$ cat src/rtl/tmds_decoder.sv
// TMDS channel receiver: finds the 10-bit word boundary from control tokens and decodes VD/CD/VDE.
// Optional running-disparity checker is compiled in with `define TMDS_DECODER_DISP_CHECK_EN.
module tmds_decoder #(
  parameter int LOCK_COUNT = 8,
  parameter int TIMEOUT    = 8191,
  parameter int DISP_LIMIT = 8
) (
  input  logic       clk,
  input  logic       rst_n,
  input  logic [9:0] raw,
  output logic [7:0] VD,
  output logic [1:0] CD,
  output logic       VDE,
  output logic       locked,
  output logic [3:0] offset,
  output logic       disp_err,
  output logic [1:0] dbg_state_o
);

  // Encoding is visible on dbg_state_o: 0 = HUNT, 1 = VERIFY, 2 = LOCKED.
  typedef enum logic [1:0] {HUNT = 2'd0, VERIFY = 2'd1, LOCKED = 2'd2} state_t;

  localparam logic [3:0]  LockCnt = 4'(LOCK_COUNT);
  localparam logic [12:0] TmoMax  = 13'(TIMEOUT);

  // Returns {is_token, cd}.
  function automatic logic [2:0] tok_lookup(input logic [9:0] w);
    case (w)
      10'b1101010100: return 3'b100;
      10'b0010101011: return 3'b101;
      10'b0101010100: return 3'b110;
      10'b1010101011: return 3'b111;
      default:        return 3'b000;
    endcase
  endfunction

  state_t      state_q, state_d;
  logic [9:0]  prev_q;
  logic [3:0]  offset_q, offset_d;
  logic [3:0]  cnt_q, cnt_d;
  logic [12:0] tmo_q, tmo_d, tmo_inc;
  logic [3:0]  alt_off_q, alt_off_d;
  logic [3:0]  alt_cnt_q, alt_cnt_d, alt_next;
  logic [9:0]  s1_word_q;
  logic        s1_tok_q, s1_lock_q;
  logic [1:0]  s1_cd_q;
  logic [7:0]  vd_q, vd_d;
  logic [1:0]  cd_q, cd_d;
  logic        vde_q, vde_d, locked_q;

  // cand(9) reaches only raw[8]; raw[9] enters through prev_q.
  logic [18:0] win;
  logic [9:0]  match_vec, cur_word;
  logic [2:0]  cur_look, look;
  logic        hunt_hit, alt_hit;
  logic [3:0]  hunt_k, alt_k;

  assign win = {raw[8:0], prev_q};

  always_comb begin
    match_vec = '0;
    cur_word  = '0;
    look      = '0;
    for (int k = 0; k < 10; k++) begin
      look         = tok_lookup(win[k +: 10]);
      match_vec[k] = look[2];
      if (offset_q == 4'(k)) cur_word = win[k +: 10];
    end
    cur_look = tok_lookup(cur_word);
    hunt_hit = 1'b0;
    hunt_k   = '0;
    alt_hit  = 1'b0;
    alt_k    = '0;
    // Descending scan so the lowest matching offset wins.
    for (int k = 9; k >= 0; k--) begin
      if (match_vec[k]) begin
        hunt_hit = 1'b1;
        hunt_k   = 4'(k);
        if (offset_q != 4'(k)) begin
          alt_hit = 1'b1;
          alt_k   = 4'(k);
        end
      end
    end
  end

  assign tmo_inc  = (tmo_q >= TmoMax) ? TmoMax : tmo_q + 13'd1;
  assign alt_next = (alt_cnt_q != 4'd0 && alt_k == alt_off_q) ? alt_cnt_q + 4'd1 : 4'd1;

  always_comb begin
    state_d   = state_q;
    offset_d  = offset_q;
    cnt_d     = cnt_q;
    tmo_d     = tmo_q;
    alt_off_d = alt_off_q;
    alt_cnt_d = alt_cnt_q;
    case (state_q)
      HUNT: begin
        tmo_d     = '0;
        alt_cnt_d = '0;
        if (hunt_hit) begin
          offset_d = hunt_k;
          cnt_d    = 4'd1;
          state_d  = VERIFY;
        end
      end
      VERIFY: begin
        if (cur_look[2]) begin
          cnt_d = cnt_q + 4'd1;
          if (cnt_q + 4'd1 == LockCnt) begin
            state_d   = LOCKED;
            cnt_d     = '0;
            tmo_d     = '0;
            alt_cnt_d = '0;
          end
        end else begin
          state_d = HUNT;
          cnt_d   = '0;
        end
      end
      LOCKED: begin
        if (cur_look[2]) begin
          tmo_d = '0;
        end else if (tmo_inc == TmoMax) begin
          state_d = HUNT;
          tmo_d   = '0;
        end else begin
          tmo_d = tmo_inc;
        end
        // A persistent token stream at another offset moves the boundary without dropping lock.
        if (alt_hit) begin
          alt_off_d = alt_k;
          alt_cnt_d = alt_next;
          if (alt_next == LockCnt) begin
            offset_d  = alt_k;
            tmo_d     = '0;
            alt_cnt_d = '0;
            state_d   = LOCKED;
          end
        end else begin
          alt_cnt_d = '0;
        end
      end
      default: state_d = HUNT;
    endcase
  end

  logic [7:0] t, vd_dec;
  always_comb begin
    t         = s1_word_q[9] ? ~s1_word_q[7:0] : s1_word_q[7:0];
    vd_dec    = '0;
    vd_dec[0] = t[0];
    for (int i = 1; i < 8; i++) vd_dec[i] = t[i] ^ t[i-1] ^ ~s1_word_q[8];
    vd_d  = (s1_lock_q && !s1_tok_q) ? vd_dec : 8'd0;
    cd_d  = (s1_lock_q && s1_tok_q) ? s1_cd_q : 2'd0;
    vde_d = s1_lock_q && !s1_tok_q;
  end

  always_ff @(posedge clk or negedge rst_n) begin
    if (!rst_n) begin
      state_q   <= HUNT;
      prev_q    <= '0;
      offset_q  <= '0;
      cnt_q     <= '0;
      tmo_q     <= '0;
      alt_off_q <= '0;
      alt_cnt_q <= '0;
      s1_word_q <= '0;
      s1_tok_q  <= 1'b0;
      s1_cd_q   <= '0;
      s1_lock_q <= 1'b0;
      vd_q      <= '0;
      cd_q      <= '0;
      vde_q     <= 1'b0;
      locked_q  <= 1'b0;
    end else begin
      state_q   <= state_d;
      prev_q    <= raw;
      offset_q  <= offset_d;
      cnt_q     <= cnt_d;
      tmo_q     <= tmo_d;
      alt_off_q <= alt_off_d;
      alt_cnt_q <= alt_cnt_d;
      s1_word_q <= cur_word;
      s1_tok_q  <= cur_look[2];
      s1_cd_q   <= cur_look[1:0];
      s1_lock_q <= (state_d == LOCKED);
      vd_q      <= vd_d;
      cd_q      <= cd_d;
      vde_q     <= vde_d;
      locked_q  <= s1_lock_q;
    end
  end

`ifdef TMDS_DECODER_DISP_CHECK_EN
  logic [5:0] acc_q, acc_d;
  logic       derr_q, derr_d;
  logic [3:0] ones;
  logic [6:0] w7, sum7, mag7;

  // Two's-complement arithmetic on 7 bits; acc stays within +/-DISP_LIMIT.
  always_comb begin
    ones = '0;
    for (int i = 0; i < 10; i++) ones = ones + {3'd0, s1_word_q[i]};
    w7     = {3'd0, ones} - 7'd5;
    sum7   = {acc_q[5], acc_q} + w7;
    mag7   = sum7[6] ? (~sum7 + 7'd1) : sum7;
    acc_d  = sum7[5:0];
    derr_d = 1'b0;
    if (!s1_lock_q || s1_tok_q) begin
      acc_d = '0;
    end else if (mag7 > 7'(DISP_LIMIT)) begin
      acc_d  = '0;
      derr_d = 1'b1;
    end
  end

  always_ff @(posedge clk or negedge rst_n) begin
    if (!rst_n) begin
      acc_q  <= '0;
      derr_q <= 1'b0;
    end else begin
      acc_q  <= acc_d;
      derr_q <= derr_d;
    end
  end

  assign disp_err = derr_q;
`else
  // No checker built; the limit is only meaningful with it, so this is constant 0.
  assign disp_err = (DISP_LIMIT < 0);
`endif

  assign VD          = vd_q;
  assign CD          = cd_q;
  assign VDE         = vde_q;
  assign locked      = locked_q;
  assign offset      = offset_q;
  assign dbg_state_o = state_q;

endmodule

$ cat config.mk
export PLATFORM = ihp-sg13g2
export DESIGN_NAME = tmds_decoder
export DESIGN_NICKNAME = d
export VERILOG_FILES = /design/src/rtl/tmds_decoder.sv
export SDC_FILE = /design/constraint.sdc
export NUM_CORES = 1
export LEC_CHECK = 0
export ABC_AREA = 1
export BUFFER_PORTS_ARGS = -buffer_cell sg13g2_buf_2
export CAP_MARGIN = 25
export CORE_ASPECT_RATIO = 2
export CORE_MARGIN = 24
export CORE_UTILIZATION = 55
export DETAILED_ROUTE_END_ITERATION = 10
export HOLD_SLACK_MARGIN = 0.02
export PLACE_DENSITY = 0.79
export REMOVE_ABC_BUFFERS = 1
export SKIP_LAST_GASP = 1
export SYNTH_ARGS = -nofsm -noshare
export SYNTH_HDL_FRONTEND = slang
export SYNTH_SLANG_ARGS = --single-unit
$ cat constraint.sdc
create_clock -name clk -period 1.8 [get_ports clk]
set_clock_uncertainty 0.1 [all_clocks]
set_input_delay 0.36 -clock clk [delete_from_list [all_inputs] [get_ports clk]]
set_output_delay 0.36 -clock clk [all_outputs]
set_load 0.05 [all_outputs]
$ cat ihp-sg13g2_excerpts/config.mk
# Some lines of ihp-sg13g2/config.mk
# A value set with ?= is a default, which the design's own settings replace.
export DONT_USE_CELLS += \
sg13g2_lgcp_1 \
sg13g2_sighold \
sg13g2_slgcp_1 \
sg13g2_dfrbp_2
export IO_PLACER_V ?= Metal2
export IO_PLACER_H ?= Metal3
export CORE_MARGIN ?= 17.5
export PLACE_DENSITY ?= 0.65
export MIN_ROUTING_LAYER    ?= Metal2
export MAX_ROUTING_LAYER    ?= Metal5
$ cat ihp-sg13g2_excerpts/tech.lef
# Some lines of ihp-sg13g2/lef/sg13g2_tech.lef
LAYER Metal2
  TYPE ROUTING ;
  DIRECTION VERTICAL ;
  PITCH 0.48 ;
  WIDTH 0.20 ;
END Metal2
LAYER Metal3
  TYPE ROUTING ;
  DIRECTION HORIZONTAL ;
  PITCH 0.42 ;
  WIDTH 0.20 ;
END Metal3
LAYER Metal4
  TYPE ROUTING ;
  DIRECTION VERTICAL ;
  PITCH 0.48 ;
  WIDTH 0.20 ;
END Metal4
LAYER Metal5
  TYPE ROUTING ;
  DIRECTION HORIZONTAL ;
  PITCH 0.42 ;
  WIDTH 0.20 ;
END Metal5
# Some lines of ihp-sg13g2/lef/sg13g2_stdcell.lef
SITE CoreSite
  CLASS CORE ;
  SIZE 0.48 BY 3.78 ;
END CoreSite
$ cat ihp-sg13g2_excerpts/setRC.tcl
# Some lines of ihp-sg13g2/setRC.tcl
# Resistance in kohm and capacitance in pF, per um of wire. Final timing uses extracted values instead.
set_layer_rc -layer Metal2 -resistance 2.53519E-03 -capacitance 1.69121E-04
set_layer_rc -layer Metal3 -resistance 1.54329E-03 -capacitance 1.82832E-04
set_layer_rc -layer Metal4 -resistance 6.31424E-04 -capacitance 1.66454E-04
set_layer_rc -layer Metal5 -resistance 6.84051E-04 -capacitance 8.57431E-05
set_wire_rc -signal -resistance 2.07259E-03 -capacitance 1.73072E-04
set_wire_rc -clock -resistance 2.48603E-03 -capacitance 1.44812E-04
$ cat ihp-sg13g2_excerpts/cells.lib
/* Parts of the Liberty data used for synthesis and timing (excerpt, values as in the source).
   Cells: for some kinds of gate, the type with the most total area after synthesis of the first
   run. It also covers part of the worst setup path after synthesis of the first run. Some of that
   path's arcs have their delay table, with only the index points near the path's slews and loads.
   Other cells, attributes and tables are omitted. */
/* ihp-sg13g2/lib/sg13g2_stdcell_typ_1p20V_25C.lib */
library (sg13g2_stdcell_typ_1p20V_25C) {
  delay_model : table_lookup;
  capacitive_load_unit (1,pf);
  leakage_power_unit : "1pW";
  time_unit : "1ns";
  voltage_unit : "1V";
  nom_temperature : 25;
  nom_voltage : 1.2;
  operating_conditions (sg13g2_stdcell_typ_1p20V_25C) {
    process : 1;
    temperature : 25;
    voltage : 1.2;
  }
  lu_table_template (TIMING_DELAY_7x7ds1) {
    variable_1 : input_net_transition;
    variable_2 : total_output_net_capacitance;
  }
  cell (sg13g2_buf_4) {
    area : 14.5152;
    pin (X) {
      direction : "output";
      function : "A";
      timing () {
        related_pin : "A";
        timing_sense : positive_unate;
        timing_type : combinational;
        cell_fall (TIMING_DELAY_7x7ds1) {
          index_1 ("0.0186, 0.0966");
          index_2 ("0.001, 0.0936");
          values ( \
            "0.0624446, 0.126646", \
            "0.0998451, 0.165055" \
          );
        }
      }
    }
    pin (A) {
      direction : "input";
      capacitance : 0.00370215;
      rise_capacitance : 0.0038592;
      fall_capacitance : 0.00354511;
    }
  }
  cell (sg13g2_dfrbpq_1) {
    area : 48.9888;
    cell_leakage_power : 510.516;
    pin (Q) {
      direction : "output";
      function : "IQ";
    }
    pin (CLK) {
      direction : "input";
      capacitance : 0.00276968;
      rise_capacitance : 0.00296935;
      fall_capacitance : 0.00253673;
    }
    pin (D) {
      direction : "input";
      capacitance : 0.00141962;
      rise_capacitance : 0.00140953;
      fall_capacitance : 0.00142972;
    }
    pin (RESET_B) {
      direction : "input";
      capacitance : 0.00508666;
      rise_capacitance : 0.00509659;
      fall_capacitance : 0.00507838;
    }
    ff (IQ,IQN) {
      clear : "RESET_B'";
      clocked_on : "CLK";
      next_state : "D";
    }
  }
  cell (sg13g2_inv_1) {
    area : 5.4432;
    cell_leakage_power : 63.0032;
    pin (Y) {
      direction : "output";
      function : "!(A)";
    }
    pin (A) {
      direction : "input";
      capacitance : 0.00286745;
      rise_capacitance : 0.0029192;
      fall_capacitance : 0.00281571;
    }
  }
  cell (sg13g2_inv_2) {
    area : 7.2576;
    pin (Y) {
      direction : "output";
      function : "!(A)";
      timing () {
        related_pin : "A";
        timing_sense : negative_unate;
        timing_type : combinational;
        cell_fall (TIMING_DELAY_7x7ds1) {
          index_1 ("0.0186, 0.0966");
          index_2 ("0.001, 0.0468");
          values ( \
            "0.0173028, 0.0716669", \
            "0.0342181, 0.117249" \
          );
        }
      }
    }
    pin (A) {
      direction : "input";
      capacitance : 0.00567488;
      rise_capacitance : 0.0057764;
      fall_capacitance : 0.00557335;
    }
  }
  cell (sg13g2_nand2_1) {
    area : 7.2576;
    cell_leakage_power : 81.2456;
    pin (Y) {
      direction : "output";
      function : "!(A*B)";
    }
    pin (A) {
      direction : "input";
      capacitance : 0.00288593;
      rise_capacitance : 0.00292764;
      fall_capacitance : 0.00284422;
    }
    pin (B) {
      direction : "input";
      capacitance : 0.00297812;
      rise_capacitance : 0.00309603;
      fall_capacitance : 0.0028602;
    }
  }
  cell (sg13g2_nand2_2) {
    area : 10.8864;
    pin (Y) {
      direction : "output";
      function : "!(A*B)";
      timing () {
        related_pin : "A";
        timing_sense : negative_unate;
        timing_type : combinational;
        cell_rise (TIMING_DELAY_7x7ds1) {
          index_1 ("0.0966, 0.174");
          index_2 ("0.001, 0.0468");
          values ( \
            "0.0389719, 0.129352", \
            "0.0479238, 0.162963" \
          );
        }
      }
    }
    pin (A) {
      direction : "input";
      capacitance : 0.00559162;
      rise_capacitance : 0.00568422;
      fall_capacitance : 0.00549903;
    }
    pin (B) {
      direction : "input";
      capacitance : 0.00571313;
      rise_capacitance : 0.00595231;
      fall_capacitance : 0.00547395;
    }
  }
  cell (sg13g2_nor2_1) {
    area : 7.2576;
    cell_leakage_power : 82.9235;
    pin (Y) {
      direction : "output";
      function : "!(A+B)";
    }
    pin (A) {
      direction : "input";
      capacitance : 0.00304068;
      rise_capacitance : 0.00301218;
      fall_capacitance : 0.00306918;
    }
    pin (B) {
      direction : "input";
      capacitance : 0.00291906;
      rise_capacitance : 0.00299277;
      fall_capacitance : 0.00284534;
    }
  }
  cell (sg13g2_nor2_2) {
    area : 10.8864;
    pin (Y) {
      direction : "output";
      function : "!(A+B)";
      timing () {
        related_pin : "A";
        timing_sense : negative_unate;
        timing_type : combinational;
        cell_fall (TIMING_DELAY_7x7ds1) {
          index_1 ("0.0966, 0.174, 0.3294");
          index_2 ("0.001, 0.0234");
          values ( \
            "0.0488899, 0.091966", \
            "0.0630889, 0.119788", \
            "0.0821447, 0.160538" \
          );
        }
      }
    }
    pin (A) {
      direction : "input";
      capacitance : 0.00580332;
      rise_capacitance : 0.0057576;
      fall_capacitance : 0.00584904;
    }
    pin (B) {
      direction : "input";
      capacitance : 0.00560432;
      rise_capacitance : 0.00575112;
      fall_capacitance : 0.00545751;
    }
  }
  cell (sg13g2_o21ai_1) {
    area : 9.072;
    cell_leakage_power : 126.64;
    pin (Y) {
      direction : "output";
      function : "!((A1+A2)*B1)";
    }
    pin (A1) {
      direction : "input";
      capacitance : 0.00337155;
      rise_capacitance : 0.00346418;
      fall_capacitance : 0.00327892;
    }
    pin (A2) {
      direction : "input";
      capacitance : 0.0033406;
      rise_capacitance : 0.00352754;
      fall_capacitance : 0.00315366;
    }
    pin (B1) {
      direction : "input";
      capacitance : 0.00320963;
      rise_capacitance : 0.00329962;
      fall_capacitance : 0.00311964;
    }
  }
}
The excerpt's cells in the synthesized netlist of the first run:

Instances and area
* dfrbpq_1: number 66, total area 3233.3 sq um
* nand2_1: number 109, total area 791.1 sq um
* nor2_1: number 89, total area 645.9 sq um
* nand2_2: number 28, total area 304.8 sq um
* inv_1: number 49, total area 266.7 sq um
* o21ai_1: number 29, total area 263.1 sq um
* nor2_2: number 13, total area 141.5 sq um
* buf_4: number 8, total area 116.1 sq um
* inv_2: number 14, total area 101.6 sq um
* other types (25): number 208, total area 2252.8 sq um
* all cells: number 613, total area 8117.0 sq um

Cell delays on the worst setup path before layout of the first run:

OpenSTA, ideal clock, no wires.

* path type: flip-flop to flip-flop
* launch clock arrival: 0.0000 ns

Arcs
* dfrbpq_1: timing arc CLK->Q, transitions rise->rise, input transition 0.0000 ns, output load 0.0735 pF, arc delay 0.3518 ns
* nor2_2: timing arc A->Y, transitions rise->fall, input transition 0.3039 ns, output load 0.0167 pF, arc delay 0.1315 ns
* nand2b_1: timing arc B->Y, transitions fall->rise, input transition 0.0914 ns, output load 0.0039 pF, arc delay 0.0609 ns
* buf_4: timing arc A->X, transitions rise->rise, input transition 0.0448 ns, output load 0.0383 pF, arc delay 0.1154 ns
* nor2_1: timing arc B->Y, transitions rise->fall, input transition 0.0553 ns, output load 0.0030 pF, arc delay 0.0377 ns
* nor3_1: timing arc B->Y, transitions fall->rise, input transition 0.0296 ns, output load 0.0031 pF, arc delay 0.0938 ns
* nand4_1: timing arc D->Y, transitions rise->fall, input transition 0.0798 ns, output load 0.0070 pF, arc delay 0.1512 ns
* nor3_1: timing arc A->Y, transitions fall->rise, input transition 0.1234 ns, output load 0.0027 pF, arc delay 0.1233 ns
* nor2b_2: timing arc B_N->Y, transitions rise->rise, input transition 0.0899 ns, output load 0.0096 pF, arc delay 0.1388 ns
* nand2b_1: timing arc A_N->Y, transitions rise->rise, input transition 0.0666 ns, output load 0.0075 pF, arc delay 0.0916 ns
* nand3_1: timing arc A->Y, transitions rise->fall, input transition 0.0525 ns, output load 0.0083 pF, arc delay 0.1013 ns
* nand2_2: timing arc A->Y, transitions fall->rise, input transition 0.0987 ns, output load 0.0199 pF, arc delay 0.0768 ns
* inv_2: timing arc A->Y, transitions rise->fall, input transition 0.0835 ns, output load 0.0121 pF, arc delay 0.0503 ns
* buf_4: timing arc A->X, transitions fall->fall, input transition 0.0355 ns, output load 0.0284 pF, arc delay 0.0896 ns
* nand2_1: timing arc A->Y, transitions fall->rise, input transition 0.0368 ns, output load 0.0060 pF, arc delay 0.0429 ns
* nand2_2: timing arc B->Y, transitions rise->fall, input transition 0.0438 ns, output load 0.0014 pF, arc delay 0.0422 ns

* arrival time: 1.6991 ns
* required time: 1.5812 ns
* setup slack: -0.1180 ns

==> results of run 1 <==
[cells by family (layout without fill, tap and decap cells)]
logic type,Yosys count,after routing,synth area share
AOI/OAI and AO/OA,70,70,0.08777
xor gates and xnor gates,14,14,0.02504
buffers and inverters,93,349,0.09768
DFF,66,66,0.3983
other,1,1,0.0008941
and+or+nand+nor,369,369,0.3903
[worst max-delay path by stage]
stage	startpoint	to	cells after the start
finish	offset[1]$_DFFE_PN0P_	tmo_q[9]$_DFFE_PN0P_	17
global route	offset[1]$_DFFE_PN0P_	cnt_q[3]$_DFFE_PN0P_	16
CTS	offset[1]$_DFFE_PN0P_	tmo_q[10]$_DFFE_PN0P_	17
detailed placement	raw[1]	offset[0]$_DFFE_PN0P_	21
global placement	raw[1]	offset[2]$_DFFE_PN0P_	21
floorplan	offset[3]$_DFFE_PN0P_	tmo_q[10]$_DFFE_PN0P_	16
[registers in the layout, summed over array words and instances, names as in the netlist]
| signal | cells |
|---|---|
| CD | 2 |
| VD | 8 |
| VDE | 1 |
| alt_cnt_q | 4 |
| alt_off_q | 4 |
| cnt_q | 4 |
| dbg_state_o | 1 |
| locked | 1 |
| offset | 4 |
| prev_q | 10 |
| s1_cd_q | 2 |
| s1_lock_q | 1 |
| s1_tok_q | 1 |
| s1_word_q | 10 |
| tmo_q | 13 |
[layout make-up]
cell class | instances | area (um2) | area share
multi-input combinational | 453 | 4295 | 0.3933
sequential | 66 | 3248 | 0.2974
timing repair buffer | 248 | 2081 | 0.1906
clock buffer | 17 | 749.3 | 0.06863
inverter | 70 | 462.7 | 0.04237
clock inverter | 14 | 76.20 | 0.006979
tie | 1 | 7.258 | 0.0006647
[through the flow]
step / area [um2] / hold slack [ns] / utilization / TNS (ns) / instances
floorplan: 7769 / 0.1463 / - / -3.472 / 590
global placement: 9477 / 0.1607 / 0.6669 / -6.769 / 800
detailed placement: 9477 / 0.1611 / 0.6669 / -8.002 / 800
CTS: 10810 / 0.03788 / 0.7607 / -3.899 / 870
global route: 10920 / 0.02405 / 0.7684 / -10.56 / 869
finish: 10920 / 0.05057 / 0.7684 / -7.222 / 869
[placed cells by master, fill, tap and decap left out, types with 3 or more instances in the layout]
master,n
dfrbpq_2,8
nand2_1,91
nor2_2,25
buf_8,9
and2_1,4
a22oi_1,17
o21ai_1,29
a21oi_1,12
a221oi_1,7
nor2b_2,4
a21oi_2,4
buf_1,181
and3_1,4
xnor2_1,13
inv_4,11
nand2b_1,4
dfrbpq_1,58
nor3_2,10
nand2_2,46
nor2_1,77
buf_4,8
nand4_1,16
buf_16,16
nand2b_2,3
inv_1,61
nand3_1,50
nor2b_1,9
nand3b_1,5
buf_2,51
inv_2,12
nor3_1,18
[routing by layer]
layer | vias up | wire length, um | track usage | part of all wire
Metal5 | - | 63 | 0 | 0.0027
Metal4 | 20 | 4673 | 0.03620 | 0.20
Metal3 | 573 | 7402 | 0.1184 | 0.31
Metal2 | 2611 | 11630 | 0.3169 | 0.49
Metal1 | 2561 | - | - | -
[Yosys cell counts (all sizes together), types with 2 or more instances]
| cell type | instances | area, um2 |
|---|---|---|
| nand2b | 7 | 63.50 |
| nand3 | 50 | 453.6 |
| nand4 | 16 | 174.2 |
| a221oi | 7 | 101.6 |
| nand2 | 137 | 1096 |
| nor2b | 13 | 125.2 |
| inv | 70 | 444.5 |
| nor4 | 2 | 32.66 |
| dfrbpq | 66 | 3233 |
| a21oi | 16 | 150.6 |
| and2 | 4 | 36.29 |
| xnor2 | 13 | 188.7 |
| nor2 | 102 | 787.4 |
| o21ai | 29 | 263.1 |
| a22oi | 17 | 184.4 |
| buf | 23 | 348.4 |
| nor3 | 28 | 275.8 |
| and3 | 4 | 50.80 |
| nand3b | 5 | 63.50 |
[power breakdown]
group	switching (mW)	total (mW)	internal (mW)
registers	0.0435	2.10	2.06
logic	0.231	0.383	0.152
clock network	0.586	1.94	1.35
[repair_timing]
item                                    CTS  global route
endpoints found under the setup margin   28            33
resized for setup                        53            25
pin swaps                                26             9
hold buffers                              0             0
setup buffers                            39            10
cloned                                    0             0
==> results.md, run 1 <==
- Status: finished, violations left
- Failing checks: max-fanout violations, negative setup slack
- Clk root buf: buf_8
- Share of layout cells above drive strength 1: 0.2405
- Hold Path Class: primary input to flip-flop
- Overall Power: 4.421 mW
- Vias per inst: 6.634
- CP most frequent cell: nand2_2
- 1st-iter DRT viols: ~620
- Grt total ovfl: 0
- Most used DFF post-synth: dfrbpq_1
- Syn_area_per_cell: about 13 um2
- Top cell family by delay on the critical path: simple AND/OR/NAND/NOR gates
- CTS Sinks: between 60 and 70
- Power per cell area: roughly 400 nW/um2
- Max Cap Violations: 0
- Worst Hold End: prev_q[9]$_DFF_PN0_
- WP data arrival: ~2.2 ns
- FF-to-FF path depth: 17
- CP max FO: 8
- Die area: 29430 um2
- RR Endpoint: tmo_q[9]$_DFFE_PN0P_
- Synth Register Bits: between 60 and 70
- Max clock buf depth: 2
- Routed len/inst: 27.35 um
- Num rows: 44
- CTS tree: built
- Relative slew slack: 0.8961
- Drt drc: 0
- Period minus WS final: roughly 2.1 ns
- # IOs: 31
- Htree depth: 4
- Crit. End Element: flip-flop
- WHS Path Cells: 1
- Worst Path Buf+Inv: 6
- First-pass GRT wire length: 35770 um
- Largest net degree at the start of global routing: 17
- Setup slack after layout: -0.3197 ns
- Vias: approximately 5800
- Routability cong.: approximately 0.55
- Max-slew violations: 0
- CP max stage cell: dfrbpq_2
- Vias in the first global route: just over 5000
- Starting Density: 0.5712
- Reg2reg start: offset[1]$_DFFE_PN0P_
- Req. time, crit path: roughly 1.9 ns
- Antenna violations before repair: 0
- Max-fanout violation count: 1
- Detailed placement HPWL: 15320 um
- Unique cell type count in the Yosys netlist: 34
- Final count of negative-setup-slack endpoints: 27
- Die W: ~130 um
- Mapped Cells: between 600 and 700
- CORE AREA: approximately 14000 um2
- Worst Tran Pin Value: about 0.26 ns
- Drt pass-1 iters: 5
- Wirelength, routed: about 24000 um
- Synth Cell Area: roughly 8100 um2
- ANT cells: 0
- WS Path Type: flip-flop to flip-flop
- Sequential area share after synthesis: 0.3983
- P_leak: 303.5 nW
- Largest stage delay on the critical path: roughly 0.22 ns
- Fillers: 553
- Pre-CTS WS: -0.3589 ns
- Yosys warns: 1
- Worst setup SP type: flip-flop
- Max Fclk: ~470 MHz
- Final Hold Fails: 0
- Hold Crit Start: raw[9]
- VDD IR-drop max: slightly above 4 mV
- Skew-Pair Late Insertion Delay: roughly 0.30 ns
- RSZ-0062 raised after global routing: yes
- DRT antenna net count: 0
- Crit-path cells: buf_8 > nor2_2 > nand2_2 > buf_1 > inv_2 > a221oi_1 > nand4_1 > buf_1 > nor3_1 > nor2b_2 > nand2b_2 > nand3_1 > nand2_2 > inv_4 > buf_4 > nand2_1 > nand2_2
- Reg2reg setup slack: -0.32 ns
- Die Height: roughly 220 um
- Clock-pin slew on the worst setup and hold paths: approximately 0.03 ns
- Area delta synth->final: 34.51%
- NumNets Final: just under 900
- CTS buffer count: 17
- Period utilization: 1.178
- Gr usage total: 0.1111
- Well-Tap Cells: 0
- Buffers on Ports: 29
(Power assumes the default switching activity.)
==> run 2: changes to the inputs <==
--- a/config.mk
+++ b/config.mk
@@ -8,7 +8,6 @@
 export ABC_AREA = 1
 export BUFFER_PORTS_ARGS = -buffer_cell sg13g2_buf_2
 export CAP_MARGIN = 25
-export CORE_ASPECT_RATIO = 2
 export CORE_MARGIN = 24
 export CORE_UTILIZATION = 55
 export DETAILED_ROUTE_END_ITERATION = 10
==> results.md, run 2 (same netlist as run 1, synthesis figures left out) <==
- Status: finished, violations left (unchanged)
- Failing checks: max-fanout violations, negative setup slack (unchanged)
- Max-slew violations: 0 (unchanged)
- Worst Hold End: prev_q[7]$_DFF_PN0_ (was prev_q[9]$_DFF_PN0_)
- CP max FO: 5 (was 8)
- Htree depth: 4 (unchanged)
- Skew-Pair Late Insertion Delay: 0.34 ns (was 0.30 ns)
- Final Hold Fails: 0 (unchanged)
- Top flop regs: tmo_q x13, prev_q x10, s1_word_q x10 (unchanged)
- CP max stage cell: dfrbpq_2 (unchanged)
- Pre-CTS WS: -0.3400 ns (was -0.3589 ns)
- Detailed placement HPWL: 14040 um (was 15320 um)
- Num rows: 31 (was 44)
- # IOs: 31 (unchanged)
- Vias per inst: 5.921 (was 6.634)
- Routed len/inst: 21.79 um (was 27.35 um)
- Crit. End Element: flip-flop (unchanged)
- Power per cell area: 336.4 nW/um2 (was 404.9 nW/um2)
- Buffers on Ports: 29 (unchanged)
- Period utilization: 1.124 (was 1.178)
- Hold slack: 0.04387 ns (was 0.05057 ns)
- CTS tree: built (unchanged)
- Top cell family by delay on the critical path: simple AND/OR/NAND/NOR gates (unchanged)
- Commonest non-fill, non-tap cell in the layout: buf_1 (unchanged)
- Period minus WS final: 2.023 ns (was 2.120 ns)
- DRT Metal2 WL: 9249 um (was 11630 um)
- Drt pass-1 iters: 4 (was 5)
- Clock-pin slew on the worst setup and hold paths: 0.03 ns (about the same)
- Worst setup SP type: flip-flop (unchanged)
- Register bank with the most flops: tmo_q (unchanged)
- Drt drc: 0 (unchanged)
- DRT antenna net count: 0 (unchanged)
- Metal4 wire len: 1998 um (was 4673 um)
- Routability cong.: 0.5607 (was 0.5454)
- Die Height: 169.5 um (was 219.8 um)
- Wirelength, routed: 18850 um (was 23770 um)
- Grt total ovfl: 0 (unchanged)
- Flip-flop count of the largest register after layout: 13 (unchanged)
- Setup slack after layout: -0.2231 ns (was -0.3197 ns)
- Hold Crit Start: raw[7] (was raw[9])
- CTS buffer count: 17 (unchanged)
- RSZ-0062 raised after global routing: yes (unchanged)
- Fin cells: 865 (was 869)
- Well-Tap Cells: 0 (unchanged)
- WL Metal3: 7537 um (was 7402 um)
- Max clock buf depth: 2 (unchanged)
- Starting Density: 0.5704 (was 0.5712)
- NumNets Final: 865 (was 869)
- First-pass GRT wire length: 30730 um (was 35770 um)
- Fillers: 618 (was 553)
- CTS Sinks: 66 (unchanged)
- Reg2reg start: offset[2]$_DFFE_PN0P_ (was offset[1]$_DFFE_PN0P_)
- Share of layout cells above drive strength 1: 0.2613 (was 0.2405)
- Relative slew slack: 0.8977 (was 0.8961)
- RR Endpoint: tmo_q[12]$_DFFE_PN0P_ (was tmo_q[9]$_DFFE_PN0P_)
- Max Cap Violations: 0 (unchanged)
- Gr usage total: 0.09119 (was 0.1111)
- Area delta synth->final: 31.63% (was 34.51%)
- WHS Path Cells: 1 (unchanged)
- Crit-path cells: nor2_2 > buf_1 > nand2_2 > inv_4 > buf_1 > a22oi_1 > nand4_1 > buf_1 > nor2b_1 > nand3_1 > nor2b_2 > nand2b_1 > nand3_1 > nand2_2 > inv_4 > buf_8 > nand2_2 > nand2_2 (was buf_8 > nor2_2 > nand2_2 > buf_1 > inv_2 > a221oi_1 > nand4_1 > buf_1 > nor3_1 > nor2b_2 > nand2b_2 > nand3_1 > nand2_2 > inv_4 > buf_4 > nand2_1 > nand2_2)
- Die area: 28730 um2 (was 29430 um2)
- Worst Tran Pin Value: 0.2565 ns (was 0.2605 ns)
- Most frequent cells in the layout: buf_1, nand2_1, nor2_1 (unchanged)
- Largest net degree at the start of global routing: 17 (unchanged)
- Vias: 5122 (was 5765)
- Final count of negative-setup-slack endpoints: 27 (unchanged)
- Worst Path Buf+Inv: 6 (unchanged)
- 1st-iter DRT viols: 472 (was 624)
- Vias in the first global route: 4968 (was 5196)
- Max Fclk: 494.3 MHz (was 471.8 MHz)
- Req. time, crit path: 1.92 ns (was 1.88 ns)
- Largest stage delay on the critical path: 0.23 ns (was 0.22 ns)
- ANT cells: 0 (unchanged)
- WS Path Type: flip-flop to flip-flop (unchanged)
- CP most frequent cell: nand2_2 (unchanged)
- Reg2reg setup slack: -0.22 ns (was -0.32 ns)
- CORE AREA: 14230 um2 (was 14210 um2)
- Die W: 169.5 um (was 133.9 um)
- WP data arrival: 2.14 ns (was 2.20 ns)
- FF-to-FF path depth: 18 (was 17)
- VDD IR-drop max: 11.64 mV (was 4.137 mV)
- Antenna violations before repair: 0 (unchanged)
- Max-fanout violation count: 1 (unchanged)
- Placed cells: 801 (was 800)
- Clk root buf: buf_4 (was buf_8)
- Hold Path Class: primary input to flip-flop (unchanged)
- P_leak: 305.5 nW (was 303.5 nW)
[run 2: changes by cell type in the layout (fill, tap and decap cells not counted), sizes merged]
cell,before,now
buf,265,259
dlygate4sd3,0,2
[run 2: repair_timing]
action                                  CTS  global route
pin swaps                                39             9
endpoints found under the setup margin   27            32
endpoints found under the hold margin     2             0
setup buffers                            32             5
hold buffers                              2             0
gates resized for setup                  69            13
[run 2: per-stage QoR]
| stage | power (mW) | instance area, um2 | setup TNS, ns | utilization |
|---|---|---|---|---|
| after floorplan | 2.259 | 7769 | -3.472 | - |
| after global placement | 2.409 | 9540 | -5.512 | 0.6704 |
| after detailed placement | 2.423 | 9540 | -8.133 | 0.6704 |
| after CTS | 3.599 | 10630 | -1.735 | 0.7468 |
| after global routing | 3.721 | 10690 | -7.449 | 0.7509 |
| final | 3.594 | 10690 | -4.689 | 0.7509 |
[run 2: metal layers]
metal   vias to the layer above  GRT usage  share of wire
Metal2                     2213     0.2384           0.49
Metal3                      356     0.1314           0.40
Metal5                        -          0         0.0035
Metal4                       12   0.008166           0.11
Metal1                     2541          -              -
[run 2: report_power, final]
| group | total, mW | switching (mW) | internal (mW) |
|---|---|---|---|
| combinational | 0.371 | 0.211 | 0.161 |
| sequential | 2.09 | 0.0323 | 2.05 |
| clock | 1.14 | 0.444 | 0.693 |
[run 2: cell type report]
type	count	area, um2	share of cell area
Multi-Input combinational cell	453	4324	0.4047
Sequential cell	66	3246	0.3038
Timing Repair Buffer	244	2183	0.2043
Inverter	70	457.2	0.04279
Clock buffer	17	391.9	0.03668
Clock inverter	14	76.20	0.007132
Tie cell	1	7.258	0.0006792
[run 2: worst max path at each step]
| stage | start | to | cells past startpoint |
|---|---|---|---|
| after floorplan | offset[3]$_DFFE_PN0P_ | tmo_q[10]$_DFFE_PN0P_ | 16 |
| after global placement | raw[0] | tmo_q[12]$_DFFE_PN0P_ | 18 |
| after detailed placement | raw[0] | tmo_q[11]$_DFFE_PN0P_ | 18 |
| after CTS | offset[2]$_DFFE_PN0P_ | tmo_q[12]$_DFFE_PN0P_ | 18 |
| after global routing | offset[2]$_DFFE_PN0P_ | tmo_q[12]$_DFFE_PN0P_ | 18 |
| final | offset[2]$_DFFE_PN0P_ | tmo_q[12]$_DFFE_PN0P_ | 18 |
==> run 3: changes to the inputs <==
--- a/config.mk
+++ b/config.mk
@@ -13,6 +13,7 @@
 export DETAILED_ROUTE_END_ITERATION = 10
 export HOLD_SLACK_MARGIN = 0.02
 export PLACE_DENSITY = 0.79
+export RECOVER_POWER = 25
 export REMOVE_ABC_BUFFERS = 1
 export SKIP_LAST_GASP = 1
 export SYNTH_ARGS = -nofsm -noshare
==> results.md, run 3 (same netlist as run 1, synthesis figures left out) <==
- Wirelength, routed: 18880 um (was 18850 um)
- RSZ-0062 raised after global routing: yes (unchanged)
- Worst Path Buf+Inv: 6 (unchanged)
- Largest net degree at the start of global routing: 17 (unchanged)
- Drt pass-1 iters: 4 (unchanged)
- Flip-flop count of the largest register after layout: 13 (unchanged)
- Clk root buf: buf_4 (unchanged)
- Failing checks: max-fanout violations, negative setup slack (unchanged)
- Register area: 3246 um2 (unchanged)
- WP data arrival: 2.13 ns (was 2.14 ns)
- Starting Density: 0.5704 (unchanged)
- Clock-pin slew on the worst setup and hold paths: 0.03 ns (about the same)
- Hold Path Class: primary input to flip-flop (unchanged)
- Final Cell Area: 10670 um2 (was 10690 um2)
- Die Height: 169.5 um (unchanged)
- Crit-path cells: nor2_2 > buf_1 > nand2_2 > inv_4 > buf_1 > a22oi_1 > nand4_1 > buf_1 > nor2b_1 > nand3_1 > nor2b_2 > nand2b_1 > nand3_1 > nand2_2 > inv_4 > buf_8 > nand2_2 > nand2_2 (unchanged)
- Fillers: 622 (was 618)
- NumNets Final: 865 (unchanged)
- Placed inst area: 9540 um2 (unchanged)
- DRT antenna net count: 0 (unchanged)
- CP max FO: 5 (unchanged)
- Largest stage delay on the critical path: 0.23 ns (about the same)
- Routed len/inst: 21.83 um (was 21.79 um)
- Final count of negative-setup-slack endpoints: 27 (unchanged)
- CP most frequent cell: nand2_2 (unchanged)
- Multi-input logic area: 4324 um2 (unchanged)
- CORE AREA: 14230 um2 (unchanged)
- Power per cell area: 336.8 nW/um2 (was 336.4 nW/um2)
- Htree depth: 4 (unchanged)
- Vias in the first global route: 4968 (unchanged)
- Status: finished, violations left (unchanged)
- Well-Tap Cells: 0 (unchanged)
- Overall Power: 3.593 mW (was 3.594 mW)
- Die W: 169.5 um (unchanged)
- First-pass GRT wire length: 30730 um (unchanged)
- Detailed placement HPWL: 14040 um (unchanged)
- Relative slew slack: 0.8993 (was 0.8977)
- Share of layout cells above drive strength 1: 0.2497 (was 0.2613)
- Buffers on Ports: 29 (unchanged)
- Worst setup SP type: flip-flop (unchanged)
- Period utilization: 1.120 (was 1.124)
- Hold slack: 0.06116 ns (was 0.04387 ns)
- VDD IR-drop max: 11.67 mV (was 11.64 mV)
- # IOs: 31 (unchanged)
- Req. time, crit path: 1.92 ns (about the same)
- Vias: 5147 (was 5122)
- Most frequent cells in the layout: buf_1, nand2_1, nor2_1 (unchanged)
- Crit. End Element: flip-flop (unchanged)
- Worst Tran Pin Value: 0.2526 ns (was 0.2565 ns)
- Die area: 28730 um2 (unchanged)
- Area delta synth->final: 31.40% (was 31.63%)
- Vias per inst: 5.950 (was 5.921)
- Commonest non-fill, non-tap cell in the layout: buf_1 (unchanged)
- Max Cap Violations: 0 (unchanged)
- Skew-Pair Late Insertion Delay: 0.34 ns (about the same)
- Setup TNS: -4.473 ns (was -4.689 ns)
- Routability cong.: 0.5607 (unchanged)
- Max Fclk: 496.2 MHz (was 494.3 MHz)
- Max clock buf depth: 2 (unchanged)
- Top flop regs: tmo_q x13, prev_q x10, s1_word_q x10 (unchanged)
- Final Hold Fails: 0 (unchanged)
- ANT cells: 0 (unchanged)
- Register bank with the most flops: tmo_q (unchanged)
- Num rows: 31 (unchanged)
- Max-fanout violation count: 1 (unchanged)
- CTS buffer count: 17 (unchanged)
- 1st-iter DRT viols: 485 (was 472)
- Drt drc: 0 (unchanged)
- CP max stage cell: dfrbpq_2 (unchanged)
- P_leak: 304.8 nW (was 305.5 nW)
- Top cell family by delay on the critical path: simple AND/OR/NAND/NOR gates (unchanged)
- Antenna violations before repair: 0 (unchanged)
- CTS tree: built (unchanged)
- Gr usage total: 0.09119 (unchanged)
- Period minus WS final: 2.015 ns (was 2.023 ns)
- Grt total ovfl: 0 (unchanged)
- WS Path Type: flip-flop to flip-flop (unchanged)
- CTS Sinks: 66 (unchanged)
- Max-slew violations: 0 (unchanged)
- Setup slack after layout: -0.2155 ns (was -0.2231 ns)
## run 3: stage by stage
stage	util	setup slack, ns	instances
floorplan	-	-0.2178	590
global placement	0.6704	-0.2304	801
detailed placement	0.6704	-0.3400	801
CTS	0.7468	-0.1116	864
global route	0.7496	-0.3255	865
finish	0.7496	-0.2155	865
## run 3: repair_timing
action                                  CTS  global route
hold endpoints to repair                  2             0
pin swaps                                39             9
endpoints found under the setup margin   27            32
hold buffers                              2             0
setup buffers                            32             5
resized for setup                        69            13
## run 3: layer usage
| metal | wire [um] | part of all wire | track usage |
|---|---|---|---|
| Metal5 | 76 | 0.0040 | 0 |
| Metal4 | 1819 | 0.096 | 0.008166 |
| Metal3 | 7539 | 0.40 | 0.1314 |
| Metal2 | 9448 | 0.50 | 0.2384 |
## run 3: worst reg2reg max path, stage by stage (launching register included)
cell	delay [ns]
dfrbpq_2	0.23
nor2_2	0.08
buf_1	0.08
nand2_2	0.08
inv_4	0.06
buf_1	0.08
a22oi_1	0.09
nand4_1	0.20
buf_1	0.12
nor2b_1	0.07
nand3_1	0.10
nor2b_2	0.09
nand2b_1	0.11
nand3_1	0.11
nand2_2	0.09
inv_4	0.05
buf_8	0.08
nand2_2	0.03
nand2_2	0.04
## run 3: layout make-up
cell class	count	area share
tie cells	1	0.0006804
flip-flops and latches	66	0.3043
clock inverters	14	0.007144
inverters	70	0.04286
multi-input cells	453	0.4053
repair buffers	244	0.2029
clock buffers	17	0.03674
## run 3: power by group
part           total, mW  switching [mW]  internal [mW]
Clock               1.14           0.446          0.693
Sequential          2.09          0.0324           2.05
Combinational      0.369           0.210          0.158
Total               3.59           0.689           2.90
## run 3: final timing paths
path / depth (start not counted) / from / endpoint / slack (ns)
max: 18 / offset[2]$_DFFE_PN0P_ / tmo_q[12]$_DFFE_PN0P_ / -0.22
min: 1 / raw[7] / prev_q[7]$_DFF_PN0_ / 0.06
max reg2reg: 18 / offset[2]$_DFFE_PN0P_ / tmo_q[12]$_DFFE_PN0P_ / -0.22
min reg2reg: 0 / s1_lock_q$_DFF_PN0_ / locked$_DFF_PN0_ / 0.17
max in group asynchronous: 3 / rst_n / s1_word_q[4]$_DFF_PN0_ / 0.85
min in group asynchronous: 1 / rst_n / tmo_q[6]$_DFFE_PN0P_ / 0.27
